## src/rtl/decompress_feeder.sv

```systemverilog
// Fetches run-length pairs from RAM and feeds them one at a time to the decompress handler.
// Optional DECOMP_FEEDER_EOS_EN: a pair whose run length is zero ends the stream.
module decompress_feeder #(
    parameter int ADDR_W = 16,
    parameter int CNT_W  = 16
) (
    input  logic              clk,
    input  logic              rst,
    input  logic              start,
    input  logic [ADDR_W-1:0] src_base,
    input  logic [CNT_W-1:0]  pair_count,
    input  logic [31:0]       dst_byte_init,
    input  logic [2:0]        dst_bit_init,
    output logic              ram_rd,
    output logic [ADDR_W-1:0] ram_addr,
    input  logic [7:0]        ram_rdata,
    output logic [7:0]        in1,
    output logic [7:0]        in2,
    output logic              work,
    output logic [31:0]       byteIndx,
    output logic [2:0]        bitIndx,
    input  logic              hnd_done,
    input  logic [31:0]       newByteIndx,
    input  logic [2:0]        newBitIndx,
    output logic              busy,
    output logic              done,
    output logic [CNT_W-1:0]  pairs_done
);

    typedef enum logic [3:0] {
        IDLE, RD1, CAP1, RD2, CAP2, ISSUE, WAIT, GAP, FIN
    } state_t;

    state_t             state;
    logic [ADDR_W-1:0]  ptr;
    logic [CNT_W-1:0]   count;

    always_ff @(posedge clk) begin
        if (rst) begin
            state      <= IDLE;
            ptr        <= '0;
            count      <= '0;
            ram_rd     <= 1'b0;
            ram_addr   <= '0;
            in1        <= '0;
            in2        <= '0;
            work       <= 1'b0;
            byteIndx   <= '0;
            bitIndx    <= '0;
            busy       <= 1'b0;
            done       <= 1'b0;
            pairs_done <= '0;
        end else begin
            ram_rd <= 1'b0;
            done   <= 1'b0;
            case (state)
                IDLE: if (start) begin
                    ptr        <= src_base;
                    count      <= pair_count;
                    byteIndx   <= dst_byte_init;
                    bitIndx    <= dst_bit_init;
                    pairs_done <= '0;
                    busy       <= 1'b1;
                    // An empty stream passes through GAP, whose count compare sends it straight to FIN.
                    if (pair_count == '0) begin
                        state <= GAP;
                    end else begin
                        state    <= RD1;
                        ram_rd   <= 1'b1;
                        ram_addr <= src_base;
                    end
                end
                RD1: state <= CAP1;
                CAP1: begin
                    in1      <= ram_rdata;
                    ptr      <= ptr + 1'b1;
                    ram_rd   <= 1'b1;
                    ram_addr <= ptr + 1'b1;
                    state    <= RD2;
                end
                RD2: state <= CAP2;
                CAP2: begin
                    in2 <= ram_rdata;
                    ptr <= ptr + 1'b1;
`ifdef DECOMP_FEEDER_EOS_EN
                    if (ram_rdata == 8'd0) begin
                        state <= FIN;
                        done  <= 1'b1;
                        busy  <= 1'b0;
                    end else begin
                        state <= ISSUE;
                        work  <= 1'b1;
                    end
`else
                    state <= ISSUE;
                    work  <= 1'b1;
`endif
                end
                ISSUE: state <= WAIT;
                WAIT: if (hnd_done) begin
                    byteIndx   <= newByteIndx;
                    bitIndx    <= newBitIndx;
                    pairs_done <= pairs_done + 1'b1;
                    work       <= 1'b0;
                    state      <= GAP;
                end
                GAP: begin
                    if (pairs_done == count) begin
                        state <= FIN;
                        done  <= 1'b1;
                        busy  <= 1'b0;
                    end else begin
                        state    <= RD1;
                        ram_rd   <= 1'b1;
                        ram_addr <= ptr;
                    end
                end
                FIN:     state <= IDLE;
                default: state <= IDLE;
            endcase
        end
    end

endmodule

```

## config.mk

```make
export PLATFORM = ihp-sg13g2
export DESIGN_NAME = decompress_feeder
export DESIGN_NICKNAME = d
export VERILOG_FILES = /design/src/rtl/decompress_feeder.sv
export SDC_FILE = /design/constraint.sdc
export NUM_CORES = 1
export LEC_CHECK = 0
export ABC_AREA = 1
export BUFFER_PORTS_ARGS = -buffer_cell sg13g2_buf_4
export CAP_MARGIN = 10
export CORE_MARGIN = 24
export CORE_UTILIZATION = 46
export CTS_BUF_LIST = sg13g2_buf_4 sg13g2_buf_8
export DETAILED_ROUTE_END_ITERATION = 8
export HOLD_SLACK_MARGIN = 0.05
export PLACE_DENSITY = 0.76
export SLEW_MARGIN = 40
export SYNTH_ARGS = -nofsm -noshare
export SYNTH_HDL_FRONTEND = slang
export SYNTH_SLANG_ARGS = --single-unit
export TNS_END_PERCENT = 1
```

## constraint.sdc

```tcl
create_clock -name clk -period 1.5 [get_ports clk]
set_input_delay 0.3 -clock clk [delete_from_list [all_inputs] [get_ports clk]]
set_output_delay 0.3 -clock clk [all_outputs]
set_load 0.1 [all_outputs]
```

# Word level (Yosys, flattened, before mapping)
# Index checks and enable logic that the tools add are counted.
# word_totals
inputBits,114
regBits,123
output_inout_bits,87
elab_cells,75
# classes
bitwise,1
n_reduce_logical,16
n_mux,30
eq_ne,13
n_addsub,2
# op_table
op,n
16-bit two-way mux,6
32-bit two-way mux,2
16-bit one-hot mux with 2 select lines,2
32-bit one-hot mux with 2 select lines,1
16-bit one-hot mux with 3 select lines,1
"16-bit by 1-bit adder with 16-bit output, second input constant",2
4-bit one-hot mux with 8 select lines,1
16-bit equality test,1
"4-bit by 3-bit equality test with 1-bit output, second input constant",4
16-bit zero test,1
4-bit two-way mux,3
"2-bit != test, second input constant",5
3-bit two-way mux,3
"4-bit by 2-bit equality test with 1-bit output, second input constant",2
2-bit AND reduction,4
2-bit nonzero test,4
1-bit two-way mux,7
3-bit one-hot mux with 2 select lines,1
3-bit AND reduction,2
"4-bit by 1-bit equality test with 1-bit output, second input constant",1
4-bit zero test,1
1-bit one-hot mux with 2 select lines,2
4-bit AND reduction,1
2-bit OR reduction,2
other kinds (3),3

# Longest topological paths before layout
# Gate-level depths: netlist of run 1.
# depth
ltp_word,4
mapped_depth,17
mapped_depth_nobuf,15

# Least setup slack after synthesis of run 1
# OpenSTA, ideal clock, no wires.
# synth_timing
path_kind,reg2reg
from,register pairs_done[1]
to,register pairs_done[15]
setup_ps,130
path_buffers,0
path_slack_ps,-350
period_less_slack_ps,1850
required_time_ps,1370
arrival_ps,1720
stages_incl_launch_ff,12
cell_sequence,dfrbpq_1 nand3_1 nand3b_1 nor2_1 nand3_1 nor2_1 nand3_1 nor3_1 nand3_1 nor2_1 nor2_1 nor3_1
# synth_via
elab_chain_len,3
# synth_lines
item,line_no,rtl
"start, declared",27,output logic [CNT_W-1:0] pairs_done
"start signal, assigned",103,pairs_done <= pairs_done + 1'b1;
16-bit by 1-bit adder with 16-bit output,103,
16-bit two-way mux,100,WAIT: if (hnd_done) begin
16-bit one-hot mux with 2 select lines,56,case (state)
# Every way passes these cells. The select of a mux whose other input is x is not followed.
# A chain may end at the register's enable or synchronous reset.

# Worst setup path in the final report of run 1
# layout_timing
from,register ptr[1]
to,register ram_addr[14]
# layout_via
elab_chain_len,2
# layout_lines
item,line_no,rtl
"start, declared",35,logic [ADDR_W-1:0] ptr;
"start signal, assigned",58,ptr <= src_base;
"start signal, assigned",76,ptr <= ptr + 1'b1;
"start signal, assigned",84,ptr <= ptr + 1'b1;
16-bit by 1-bit adder with 16-bit output,78,ram_addr <= ptr + 1'b1;
16-bit one-hot mux with 3 select lines,56,
"end signal, assigned",70,ram_addr <= src_base;
"end signal, assigned",78,
"end signal, assigned",115,ram_addr <= ptr;
"end, declared",15,"output logic [ADDR_W-1:0] ram_addr,"
# Every way passes these cells.

==> implementation parameters, run 1 <==
Parameter                              Value

Outcome
  Outcome    finished, violations left
  Violated checks    fanout limit, setup timing

Pwr
  Peak VDD IR    24.9 mV
  Power Density    677 nW/um^2
  Static Leakage    just under 600 nW

Detailed routing
  Routed wl Metal4    around 780 um
  Average via count per standard cell    around 5.4
  Antenna violation net count after detailed routing    0
  DRC violations left    0
  Post-detailed-routing wire length    29.4 mm
  Metal2 Wirelength    16.1 mm
  Routed length per placed instance    between 20 and 30 um
  Number of vias after detailed routing    6,365
  First DRT Iteration DRCs    slightly below 400
  Metal3 wirelength from detailed routing    about 13 mm
  First-pass iteration count of the detailed router    4

Setup path
  Crit. End Element    register
  Arr. time, crit path    about 1.8 ns
  Worst reg2reg setup slack    -0.08 ns
  Delay of the slowest cell on the worst path    about 0.19 ns
  Nature of the critical path startpoint    register
  Worst reg2reg path startpoint    ptr[1]
  Number of cell instances on the worst register-to-register path    10
  Destination of the worst register-to-register timing path    ram_addr[14]
  Most Frequent Cell on Critical Path    nor3_2
  CP Class    register to register
  Critical path, cell by cell    nand2_2, nor3_2, nand4_1, nor3_2, nand4_1, buf_2, nor3_2, xor2_1, nand2_1, a21oi_2
  Cell with the biggest individual delay on the critical path    nand4_1
  Required time of the critical path    roughly 1.7 ns
  Worst-path maximum fanout    4

Timing
  Tightest Pin Transition    around 0.23 ns
  F_max    approximately 630 MHz
  Pins Over Slew Limit    0
  Final period demand of the worst path    ~1.6 ns
  Smallest hold slack    0.172 ns
  Max Clock Skew    roughly 0.0056 ns
  RSZ-0062 raised after global routing    yes
  Max transition margin    between 90% and 100%
  Setup violations, final    7
  Worst setup slack after layout    -0.0843 ns
  Number of max-fanout violations in the final report    1
  Fin crit share    106%
  Final Hold Vio Count    0

Die
  Tap Count    0
  Floorplan core area    approximately 24,000 sq um
  Number of cell rows    between 40 and 50
  Die extent in y    between 200 and 250 um
  Die width    between 200 and 250 um
  I/O pins    201
  Die Footprint    about 42,000 sq um
  Starting density of the core    46.8%

Global route
  First-pass GRT wire length    roughly 45 mm
  Largest net degree at the start of global routing    17
  Total gr overflow    0
  Number of global-route vias before repair    roughly 6,500
  Number of antenna violations at the first check in global routing    0
  Overall global routing resource usage    under 10%

Clocking
  Clock network latency to the later pin of the worst-skew pair    0.30 ns
  Clock transition at the registers of the reported paths    0.02 ns
  Total number of H-tree levels    5
  Sinks on the clock net    roughly 120
  Root buffer selected by CTS    buf_8
  TritonCTS clock tree    done
  CTS Buffer Depth    3
  Number of clock buffers inserted by TritonCTS    between 40 and 50
  Hold buffers post-CTS    0

Cells and area
  Post-Layout Inst Area    between 15,000 and 20,000 sq um
  Count of placed standard cells in the final layout, fillers left out    roughly 1,200
  Ratio of cells with drive above 1 in the final layout    a little over a quarter
  Number of nets in the layout    1,280
  Count of inserted antenna diode cells    0
  Final design utilization    between 70% and 80%
  Relative area change from synthesis to final layout    49.7%

Synthesis
  Post-synth cell types    30
  Synth Register Bits    roughly 120
  Cell Area, Synth    between 10,000 and 15,000 sq um
  Number of cells produced by synthesis    729
  Synthesized area per cell    between 15 and 20 sq um
  Seq/Total Area, Yosys    between 50% and 60%
  Number of warnings reported in the yosys synthesis log    1

Hold path
  Hold Path Class    input pin to register
  Hold path startpoint    pair_count[0]
  Hold worst-path end    count[0]
  Number of cells on the worst hold path    3

Placed design
  Routability-driven placement congestion ratio    roughly 0.56
  I/O Buffers    200
  DP Area    ~16,000 sq um
  Number of placed cells counting well taps    about 1,100
  Post-detailed-placement half-perimeter wirelength    24.1 mm

Job
  Count of max-cap constraint violations    0
[cells in the final DEF (no fill, tap or decap), types with 20 or more instances in the layout]
| cell | n |
|---|---|
| buf_8 | 55 |
| buf_2 | 20 |
| nor2_1 | 36 |
| buf_4 | 207 |
| o21ai_1 | 99 |
| buf_1 | 82 |
| tiehi | 123 |
| inv_1 | 74 |
| nor2b_1 | 41 |
| nand2_1 | 33 |
| a21oi_1 | 153 |
| dfrbpq_1 | 106 |
[power by group]
group          internal [mW]  switching (mW)
Clock                   2.40            1.13
Sequential              5.05           0.190
Combinational          0.923            1.89
Total                   8.37            3.21
[cell usage after synthesis]
cell / instances / share of area [%]
a21oi_1: 154 / 12
dfrbpq_1: 123 / 53
o21ai_1: 99 / 7.9
inv_1: 70 / 3.3
buf_1: 42 / 2.7
nor2_1: 41 / 2.6
nor2b_1: 41 / 3.3
nand2_1: 34 / 2.2
a221oi_1: 19 / 2.4
nor3_1: 17 / 1.3
xor2_1: 15 / 1.9
nand3_1: 11 / 0.87
xnor2_1: 10 / 1.3
a22oi_1: 7 / 0.66
buf_2: 7 / 0.56
nor4_1: 6 / 0.57
and2_1: 4 / 0.32
nand3b_1: 4 / 0.44
nand4_1: 4 / 0.38
a21oi_2: 3 / 0.38
nand2_2: 3 / 0.29
nand2b_1: 3 / 0.24
nor3_2: 3 / 0.43
a21o_1: 2 / 0.22
and3_1: 2 / 0.22
buf_4: 1 / 0.13
buf_8: 1 / 0.21
mux2_1: 1 / 0.16
nor2_2: 1 / 0.095
tiehi: 1 / 0.064
[logic make-up (layout without fill, tap and decap cells)]
group | after synthesis | after routing | synth area share (%)
DFF | 123 | 123 | 52.7
AOI/OAI and AO/OA | 284 | 284 | 23.8
xor gates and xnor gates | 25 | 25 | 3.18
muxes | 1 | 1 | 0.159
and+or+nand+nor | 174 | 174 | 13.2
buffers and inverters | 121 | 441 | 6.89
other | 1 | 123 | 0.0635
[how the worst max path moves through the flow]
| stage | from | end | slack, ns | cells past startpoint |
|---|---|---|---|---|
| finish | ptr[1] | ram_addr[14] | -0.08 | 10 |
| global route | ptr[0] | ram_addr[14] | -0.21 | 10 |
| CTS | ptr[1] | ram_addr[14] | -0.02 | 9 |
| detailed placement | pair_count[1] | ram_addr[10] | -0.09 | 10 |
| global placement | pair_count[1] | ram_addr[11] | -0.09 | 10 |
| floorplan | pairs_done[1] | pairs_done[15] | -0.08 | 11 |
[critical path, delay by kind of cell, from the launching register on]
kind,cells,cell delay (ns)
AND/OR/NAND/NOR,7,0.90
AO/OA/AOI/OAI,1,0.09
buffers and inverters,1,0.11
flip-flops,1,0.18
XOR/XNOR,1,0.17
[area by class of cell]
class	count	area, sq um
Timing Repair Buffer	315	3920
Inverter	70	386
Clock buffer	49	1160
Sequential cell	123	6060
Tie cell	123	893
Multi-Input combinational cell	484	4650
Fill cell	1224	7290
Clock inverter	7	38.1
[metrics by stage]
step	worst slack [ns]	TNS, ns	total power [mW]
6_report	-0.0843	-0.317	11.6
5_1_grt	-0.210	-1.77	12.0
4_1_cts	-0.0230	-0.0682	11.6
3_5_place_dp	-0.0949	-1.21	8.02
3_3_place_gp	-0.0867	-1.02	7.97
2_1_floorplan	-0.0750	-0.505	7.03
[flip-flops by register name, summed over array words and instances, names as in the netlist, 3 cells and up]
name and cells:
count 16, ram_addr 16, ptr 16, byteIndx 32, pairs_done 16, in1 8
bitIndx 3, state 4, in2 8
[layer usage]
metal   global-route usage, %  up-vias  share of wire (%)
Metal1                      -     3364                  -
Metal2                   24.4     2853                 55
Metal3                   14.1      148                 43
Metal4                      0        0                2.7
Metal5                      0        -                  0
[what timing repair did]
action,4_1_cts,5_1_grt
setup buffers,1,1
gates resized for setup,8,24
cloned,0,0
pin swaps,2,4
endpoints found under the setup margin,31,80
Note: power is estimated with default switching activity, not from simulation.
==> run 2: changes to the inputs <==
--- a/config.mk
+++ b/config.mk
@@ -8,6 +8,7 @@
 export ABC_AREA = 1
 export BUFFER_PORTS_ARGS = -buffer_cell sg13g2_buf_4
 export CAP_MARGIN = 10
+export CORE_ASPECT_RATIO = 0.5
 export CORE_MARGIN = 24
 export CORE_UTILIZATION = 46
 export CTS_BUF_LIST = sg13g2_buf_4 sg13g2_buf_8
==> run 2 against run 1 <==
- the flow finishes with violations (fanout limit)
- maximum frequency rose by 6.1%
- worst hold slack got worse by 0.028 ns
- register-to-register slack improved by 0.09 ns
- highest routed layer is now Metal5
- combinational power down 2%
- via count decreased by 0.88%
- clock skew rose by 0.00070 ns
- largest power group unchanged
==> implementation parameters, run 2 (synthesized netlist as in run 1, its figures left out) <==
Parameter                              Value

Die
  Number of cell rows    28
  Die Footprint    43,200 sq um
  I/O pins    between 200 and 250
  Die width    271 um
  Die extent in y    ~160 um
  Floorplan core area    approximately 24,000 sq um
  Tap Count    0
  Starting density of the core    48.5%

Detailed routing
  Routed wl Metal4    879 um
  Post-detailed-routing wire length    just under 30 mm
  Average via count per standard cell    roughly 5.4
  First DRT Iteration DRCs    about 360
  DRC violations left    0
  Metal2 Wirelength    between 15 and 20 mm
  Antenna violation net count after detailed routing    0
  Routed length per placed instance    about 25 um
  Metal3 wirelength from detailed routing    around 11 mm
  Number of vias after detailed routing    6,309
  First-pass iteration count of the detailed router    5

Timing
  Number of max-fanout violations in the final report    1
  Final period demand of the worst path    approximately 1.5 ns
  Pins Over Slew Limit    0
  Tightest Pin Transition    0.222 ns
  Max Clock Skew    0.00632 ns
  RSZ-0062 raised after global routing    yes
  Smallest hold slack    around 0.14 ns
  Setup violations, final    0
  F_max    roughly 670 MHz
  Max transition margin    between 90% and 100%
  Fin crit share    ~100%
  Final Hold Vio Count    0
  Setup TNS    0 ns

Setup path
  Required time of the critical path    1.67 ns
  Critical path, cell by cell    nand2_2, nor3_2, nand4_1, nor3_2, nand4_1, nor3_2, xor2_1, o21ai_1, a21oi_2
  Nature of the critical path startpoint    register
  Worst-path maximum fanout    4
  Delay of the slowest cell on the worst path    0.19 ns
  Crit. End Element    register
  Arr. time, crit path    1.66 ns
  Number of cell instances on the worst register-to-register path    9
  Destination of the worst register-to-register timing path    ptr[14]
  Most Frequent Cell on Critical Path    nor3_2
  Worst reg2reg setup slack    0.007 ns
  Worst reg2reg path startpoint    ptr[1]
  CP Class    register to register
  Cell with the biggest individual delay on the critical path    nor3_2

Clocking
  Clock network latency to the later pin of the worst-skew pair    roughly 0.3 ns
  Hold buffers post-CTS    0
  CTS Buffer Depth    3
  Clock transition at the registers of the reported paths    0.03 ns
  Number of clock buffers inserted by TritonCTS    49
  Root buffer selected by CTS    buf_8
  Sinks on the clock net    ~120
  TritonCTS clock tree    done
  Total number of H-tree levels    5

Pwr
  Power Density    674 nW/um^2
  Relative contribution of combinational cells to total power    a little under a quarter
  Total power after layout    11.5 mW
  Power Internal    about 8.3 mW
  Peak VDD IR    roughly 11 mV
  Share of total power consumed by net switching    between 20% and 30%
  Sequential power share    45.5%
  Net switching power    3.19 mW
  Static Leakage    539 nW
  Clock Power Share    a little under a third

Outcome
  Outcome    finished, violations left
  Violated checks    fanout limit

Placed design
  Post-detailed-placement half-perimeter wirelength    23.8 mm
  Routability-driven placement congestion ratio    0.566
  I/O Buffers    200

Cells and area
  Top reg by flops    byteIndx
  Max reg flops    32
  Ratio of cells with drive above 1 in the final layout    between 20% and 30%
  Relative area change from synthesis to final layout    49.4%
  Most common cell after layout, fill and taps aside    buf_4
  Most used cells in the layout excluding fill and tap cells    206 x buf_4, 154 x a21oi_1, 123 x tiehi, 106 x dfrbpq_1, 99 x o21ai_1
  Count of inserted antenna diode cells    0
  Number of nets in the layout    ~1,300

Global route
  Overall global routing resource usage    a little under 9%
  First-pass GRT wire length    about 45 mm
  Largest net degree at the start of global routing    17
  Total gr overflow    0
  Number of global-route vias before repair    between 6,000 and 7,000
  Number of antenna violations at the first check in global routing    0

Job
  Count of max-cap constraint violations    0

Hold path
  Hold worst-path end    work
  Hold path startpoint    rst
  Hold Path Class    input pin to register
  Number of cells on the worst hold path    2
run 2: changes by cell type in the layout (fill, tap and decap cells not counted), moves of 2 or more:
cell    change
buf_1      +11
buf_8       -4
nor2_1      -2
nor2_2      +2
run 2: power groups by stage:
| stage | combinational (mW) | clock, mW | sequential, mW |
|---|---|---|---|
| 3_5_place_dp | 2.69 | 0 | 5.27 |
| 6_report | 2.74 | 3.54 | 5.24 |
| 2_1_floorplan | 0.804 | 0 | 6.23 |
| 5_1_grt | 2.93 | 3.78 | 5.28 |
| 4_1_cts | 2.70 | 3.58 | 5.24 |
| 3_3_place_gp | 2.65 | 0 | 5.26 |
run 2: what timing repair did:
action | in CTS | in global routing
resized for setup | 3 | 24
setup buffers | 2 | 4
pin swaps | 2 | 6
endpoints found under the setup margin | 9 | 64
run 2: worst max-delay path by stage:
stage,startpoint,end,slack [ns]
finish,ptr[1],ptr[14],0.007
global placement,state[3],byteIndx[12],0.03
CTS,pairs_done[1],pairs_done[15],0.004
detailed placement,state[0],byteIndx[5],-0.03
floorplan,pairs_done[1],pairs_done[15],-0.08
global route,pairs_done[1],pairs_done[13],-0.11
run 2: layout make-up:
cell class	instances	area, sq um
fill	1091	6490
multi-input combinational	484	4660
tie	123	893
timing repair buffer	320	3880
clock inverter	8	43.5
sequential	123	6060
inverter	70	386
clock buffer	49	1160
run 2: metrics by stage:
step	worst slack [ns]	std cells	util, %	area, sq um
after floorplan	-0.0750	851	-	12300
after global placement	0.0343	1113	66.7	15700
after detailed placement	-0.0310	1114	66.8	15700
after CTS	0.00435	1173	72.0	17000
after global routing	-0.106	1177	72.5	17100
final	0.00701	1177	72.5	17100
run 2: layer usage:
layer	track usage, %	share of wire (%)
Metal2	23.6	58
Metal3	12.9	39
Metal4	0.0496	3.0
Metal5	0	0.024
run 2: worst max-delay path, delay by kind of cell (launching register included):
kind             cells  cell delay (ns)
XOR/XNOR             1             0.19
AO/OA/AOI/OAI        2             0.17
flip-flops           1             0.18
AND/OR/NAND/NOR      6             0.82
==> run 3: changes to the inputs <==
--- a/config.mk
+++ b/config.mk
@@ -13,8 +13,9 @@
 export CORE_UTILIZATION = 46
 export CTS_BUF_LIST = sg13g2_buf_4 sg13g2_buf_8
 export DETAILED_ROUTE_END_ITERATION = 8
+export GPL_TIMING_DRIVEN = 0
 export HOLD_SLACK_MARGIN = 0.05
-export PLACE_DENSITY = 0.76
+export PLACE_DENSITY = 0.73
 export SLEW_MARGIN = 40
 export SYNTH_ARGS = -nofsm -noshare
 export SYNTH_HDL_FRONTEND = slang
==> constraint.sdc (replaced) <==
create_clock -name clk -period 1.9 [get_ports clk]
set_input_delay 0.38 -clock clk [delete_from_list [all_inputs] [get_ports clk]]
set_output_delay 0.38 -clock clk [all_outputs]
set_load 0.1 [all_outputs]
==> run 3 against run 2 <==
- the run still ends with fanout limit unresolved
- sequential cell count unchanged
- first-iteration DRC count decreased by 6.6%
- worst hold slack improved by 0.092 ns
- largest cell class unchanged
==> implementation parameters, run 3 (synthesized netlist as in run 1, its figures left out) <==
Parameter                              Value

Cells and area
  Max reg flops    32
  Most used cells in the layout excluding fill and tap cells    208 x buf_4, 154 x a21oi_1, 123 x dfrbpq_1, 123 x tiehi, 99 x o21ai_1
  Top reg by flops    byteIndx
  Post-Layout Inst Area    around 17,000 sq um
  Number of nets in the layout    around 1,300
  Count of inserted antenna diode cells    0
  Final design utilization    71.6%
  Count of placed standard cells in the final layout, fillers left out    between 1,000 and 1,500
  Ratio of cells with drive above 1 in the final layout    25.0%
  Most common cell after layout, fill and taps aside    buf_4
  Relative area change from synthesis to final layout    47.7%

Setup path
  Arr. time, crit path    around 2.0 ns
  Worst reg2reg setup slack    roughly 0.12 ns
  Delay of the slowest cell on the worst path    0.18 ns
  CP Class    register to register
  Most Frequent Cell on Critical Path    nor3_2
  Critical path, cell by cell    buf_8, nand2_2, nor3_2, nand4_1, buf_2, nor3_2, nand4_1, buf_2, nor3_2, xor2_1, o21ai_1, a21oi_2
  Crit. End Element    register
  Nature of the critical path startpoint    register
  Required time of the critical path    just over 2 ns
  Cell with the biggest individual delay on the critical path    dfrbpq_1
  Worst-path maximum fanout    6

Timing
  RSZ-0062 raised after global routing    yes
  Smallest hold slack    0.236 ns
  F_max    ~560 MHz
  Number of max-fanout violations in the final report    1
  Fin crit share    about 94%
  Pins Over Slew Limit    0
  Worst setup slack after layout    roughly 0.12 ns
  Max transition margin    roughly 90%
  Tightest Pin Transition    0.278 ns
  Max Clock Skew    0.00639 ns
  Final period demand of the worst path    around 1.8 ns
  Final Hold Vio Count    0
  Setup violations, final    0

Pwr
  Static Leakage    about 540 nW
  Peak VDD IR    between 10 and 15 mV
  Sequential power share    45.3%
  Clock Power Share    a little under a third
  Relative contribution of combinational cells to total power    a little under a quarter
  Share of total power consumed by net switching    around 28%
  Power Internal    6.55 mW
  Power Density    roughly 540 nW/um^2
  Net switching power    around 2.6 mW

Detailed routing
  Number of vias after detailed routing    between 6,000 and 7,000
  First DRT Iteration DRCs    340
  Max layer used    Metal5
  Average via count per standard cell    approximately 5.5
  Antenna violation net count after detailed routing    0
  First-pass iteration count of the detailed router    4
  Routed wl Metal4    960 um
  Post-detailed-routing wire length    about 32 mm
  Metal3 wirelength from detailed routing    13.2 mm
  Metal2 Wirelength    ~18 mm
  DRC violations left    0
  Routed length per placed instance    27.4 um

Clocking
  TritonCTS clock tree    done
  Clock transition at the registers of the reported paths    ~0.02 ns
  Clock network latency to the later pin of the worst-skew pair    approximately 0.3 ns
  Root buffer selected by CTS    buf_8
  CTS Buffer Depth    3
  Number of clock buffers inserted by TritonCTS    ~50
  Sinks on the clock net    about 120
  Total number of H-tree levels    5

Global route
  Overall global routing resource usage    9.52%
  Number of antenna violations at the first check in global routing    0
  First-pass GRT wire length    47.0 mm
  Number of global-route vias before repair    between 6,000 and 7,000
  Total gr overflow    0
  Largest net degree at the start of global routing    17

Die
  Die extent in y    roughly 160 um
  Die Footprint    roughly 43,000 sq um
  Die width    about 270 um
  Floorplan core area    23,600 sq um
  I/O pins    201
  Tap Count    0
  Number of cell rows    28
  Starting density of the core    ~48%

Job
  Count of max-cap constraint violations    0

Placed design
  Routability-driven placement congestion ratio    between 0.5 and 0.6
  DP Area    about 16,000 sq um
  Number of placed cells counting well taps    ~1,100
  Post-detailed-placement half-perimeter wirelength    25.7 mm
  I/O Buffers    between 150 and 200
  Place WS    -0.216 ns

Hold path
  Hold Path Class    input pin to register

Outcome
  Violated checks    fanout limit
  Outcome    finished, violations left
==> run 3: cell count changes in the layout (fill, tap and decap cells not counted), moves of 2 or more <==
cell      change
buf_4         +2
inv_1         -2
nor2_2        -3
dfrbpq_2     -17
dfrbpq_1     +17
nor2_1        +3
buf_1        -10
buf_2         -7
==> run 3: worst max-delay path, delay by kind of cell, from the launching register on <==
| family | cells | cell delay (ns) |
|---|---|---|
| AND/OR/NAND/NOR | 6 | 0.81 |
| buffers and inverters | 3 | 0.33 |
| flip-flops | 1 | 0.18 |
| XOR/XNOR | 1 | 0.17 |
| AO/OA/AOI/OAI | 2 | 0.16 |
==> run 3: per-stage QoR <==
| stage | TNS (ns) | power, mW |
|---|---|---|
| 4_1_cts | 0 | 9.12 |
| 3_3_place_gp | 0 | 6.21 |
| 2_1_floorplan | 0 | 5.55 |
| 5_1_grt | -0.210 | 9.46 |
| 6_report | 0 | 9.13 |
| 3_5_place_dp | -4.85 | 6.31 |
==> run 3: timing repair <==
| item | 4_1_cts | 5_1_grt |
|---|---|---|
| gates resized for setup | 7 | 21 |
| pin swaps | 2 | 3 |
| hold buffers | 0 | 0 |
| setup buffers | 2 | 5 |
| endpoints found under the setup margin | 47 | 66 |
==> run 3: power groups by stage <==
stage / Clock (mW) / Sequential [mW] / Combinational (mW)
2_1_floorplan: 0 / 4.91 / 0.635
3_3_place_gp: 0 / 4.14 / 2.07
3_5_place_dp: 0 / 4.15 / 2.15
4_1_cts: 2.82 / 4.13 / 2.17
5_1_grt: 2.96 / 4.16 / 2.34
6_report: 2.80 / 4.13 / 2.19
==> run 3: cell type report <==
cell class                 instances  area, sq um
fill                            1133         6700
sequential                       123         6030
multi-input combinational        484         4640
timing repair buffer             253         3320
clock buffer                      49         1160
tie                              123          893
buffer                            51          430
inverter                          70          385
clock inverter                     5         27.2
==> run 3: routing by layer <==
| metal | global-route usage (%) | up-vias |
|---|---|---|
| Metal5 | 0.0637 | - |
| Metal4 | 0 | 2 |
| Metal3 | 14.4 | 139 |
| Metal2 | 24.7 | 2841 |
| Metal1 | - | 3346 |
==> run 3: final timing paths <==
path                                   from     endpoint  cells after the start
worst min register to register  ram_addr[0]  ram_addr[0]                      2
worst min-delay path                    rst       ptr[4]                      2
worst max register to register       ptr[0]      ptr[14]                     12
worst max-delay path                 ptr[0]      ptr[14]                     12
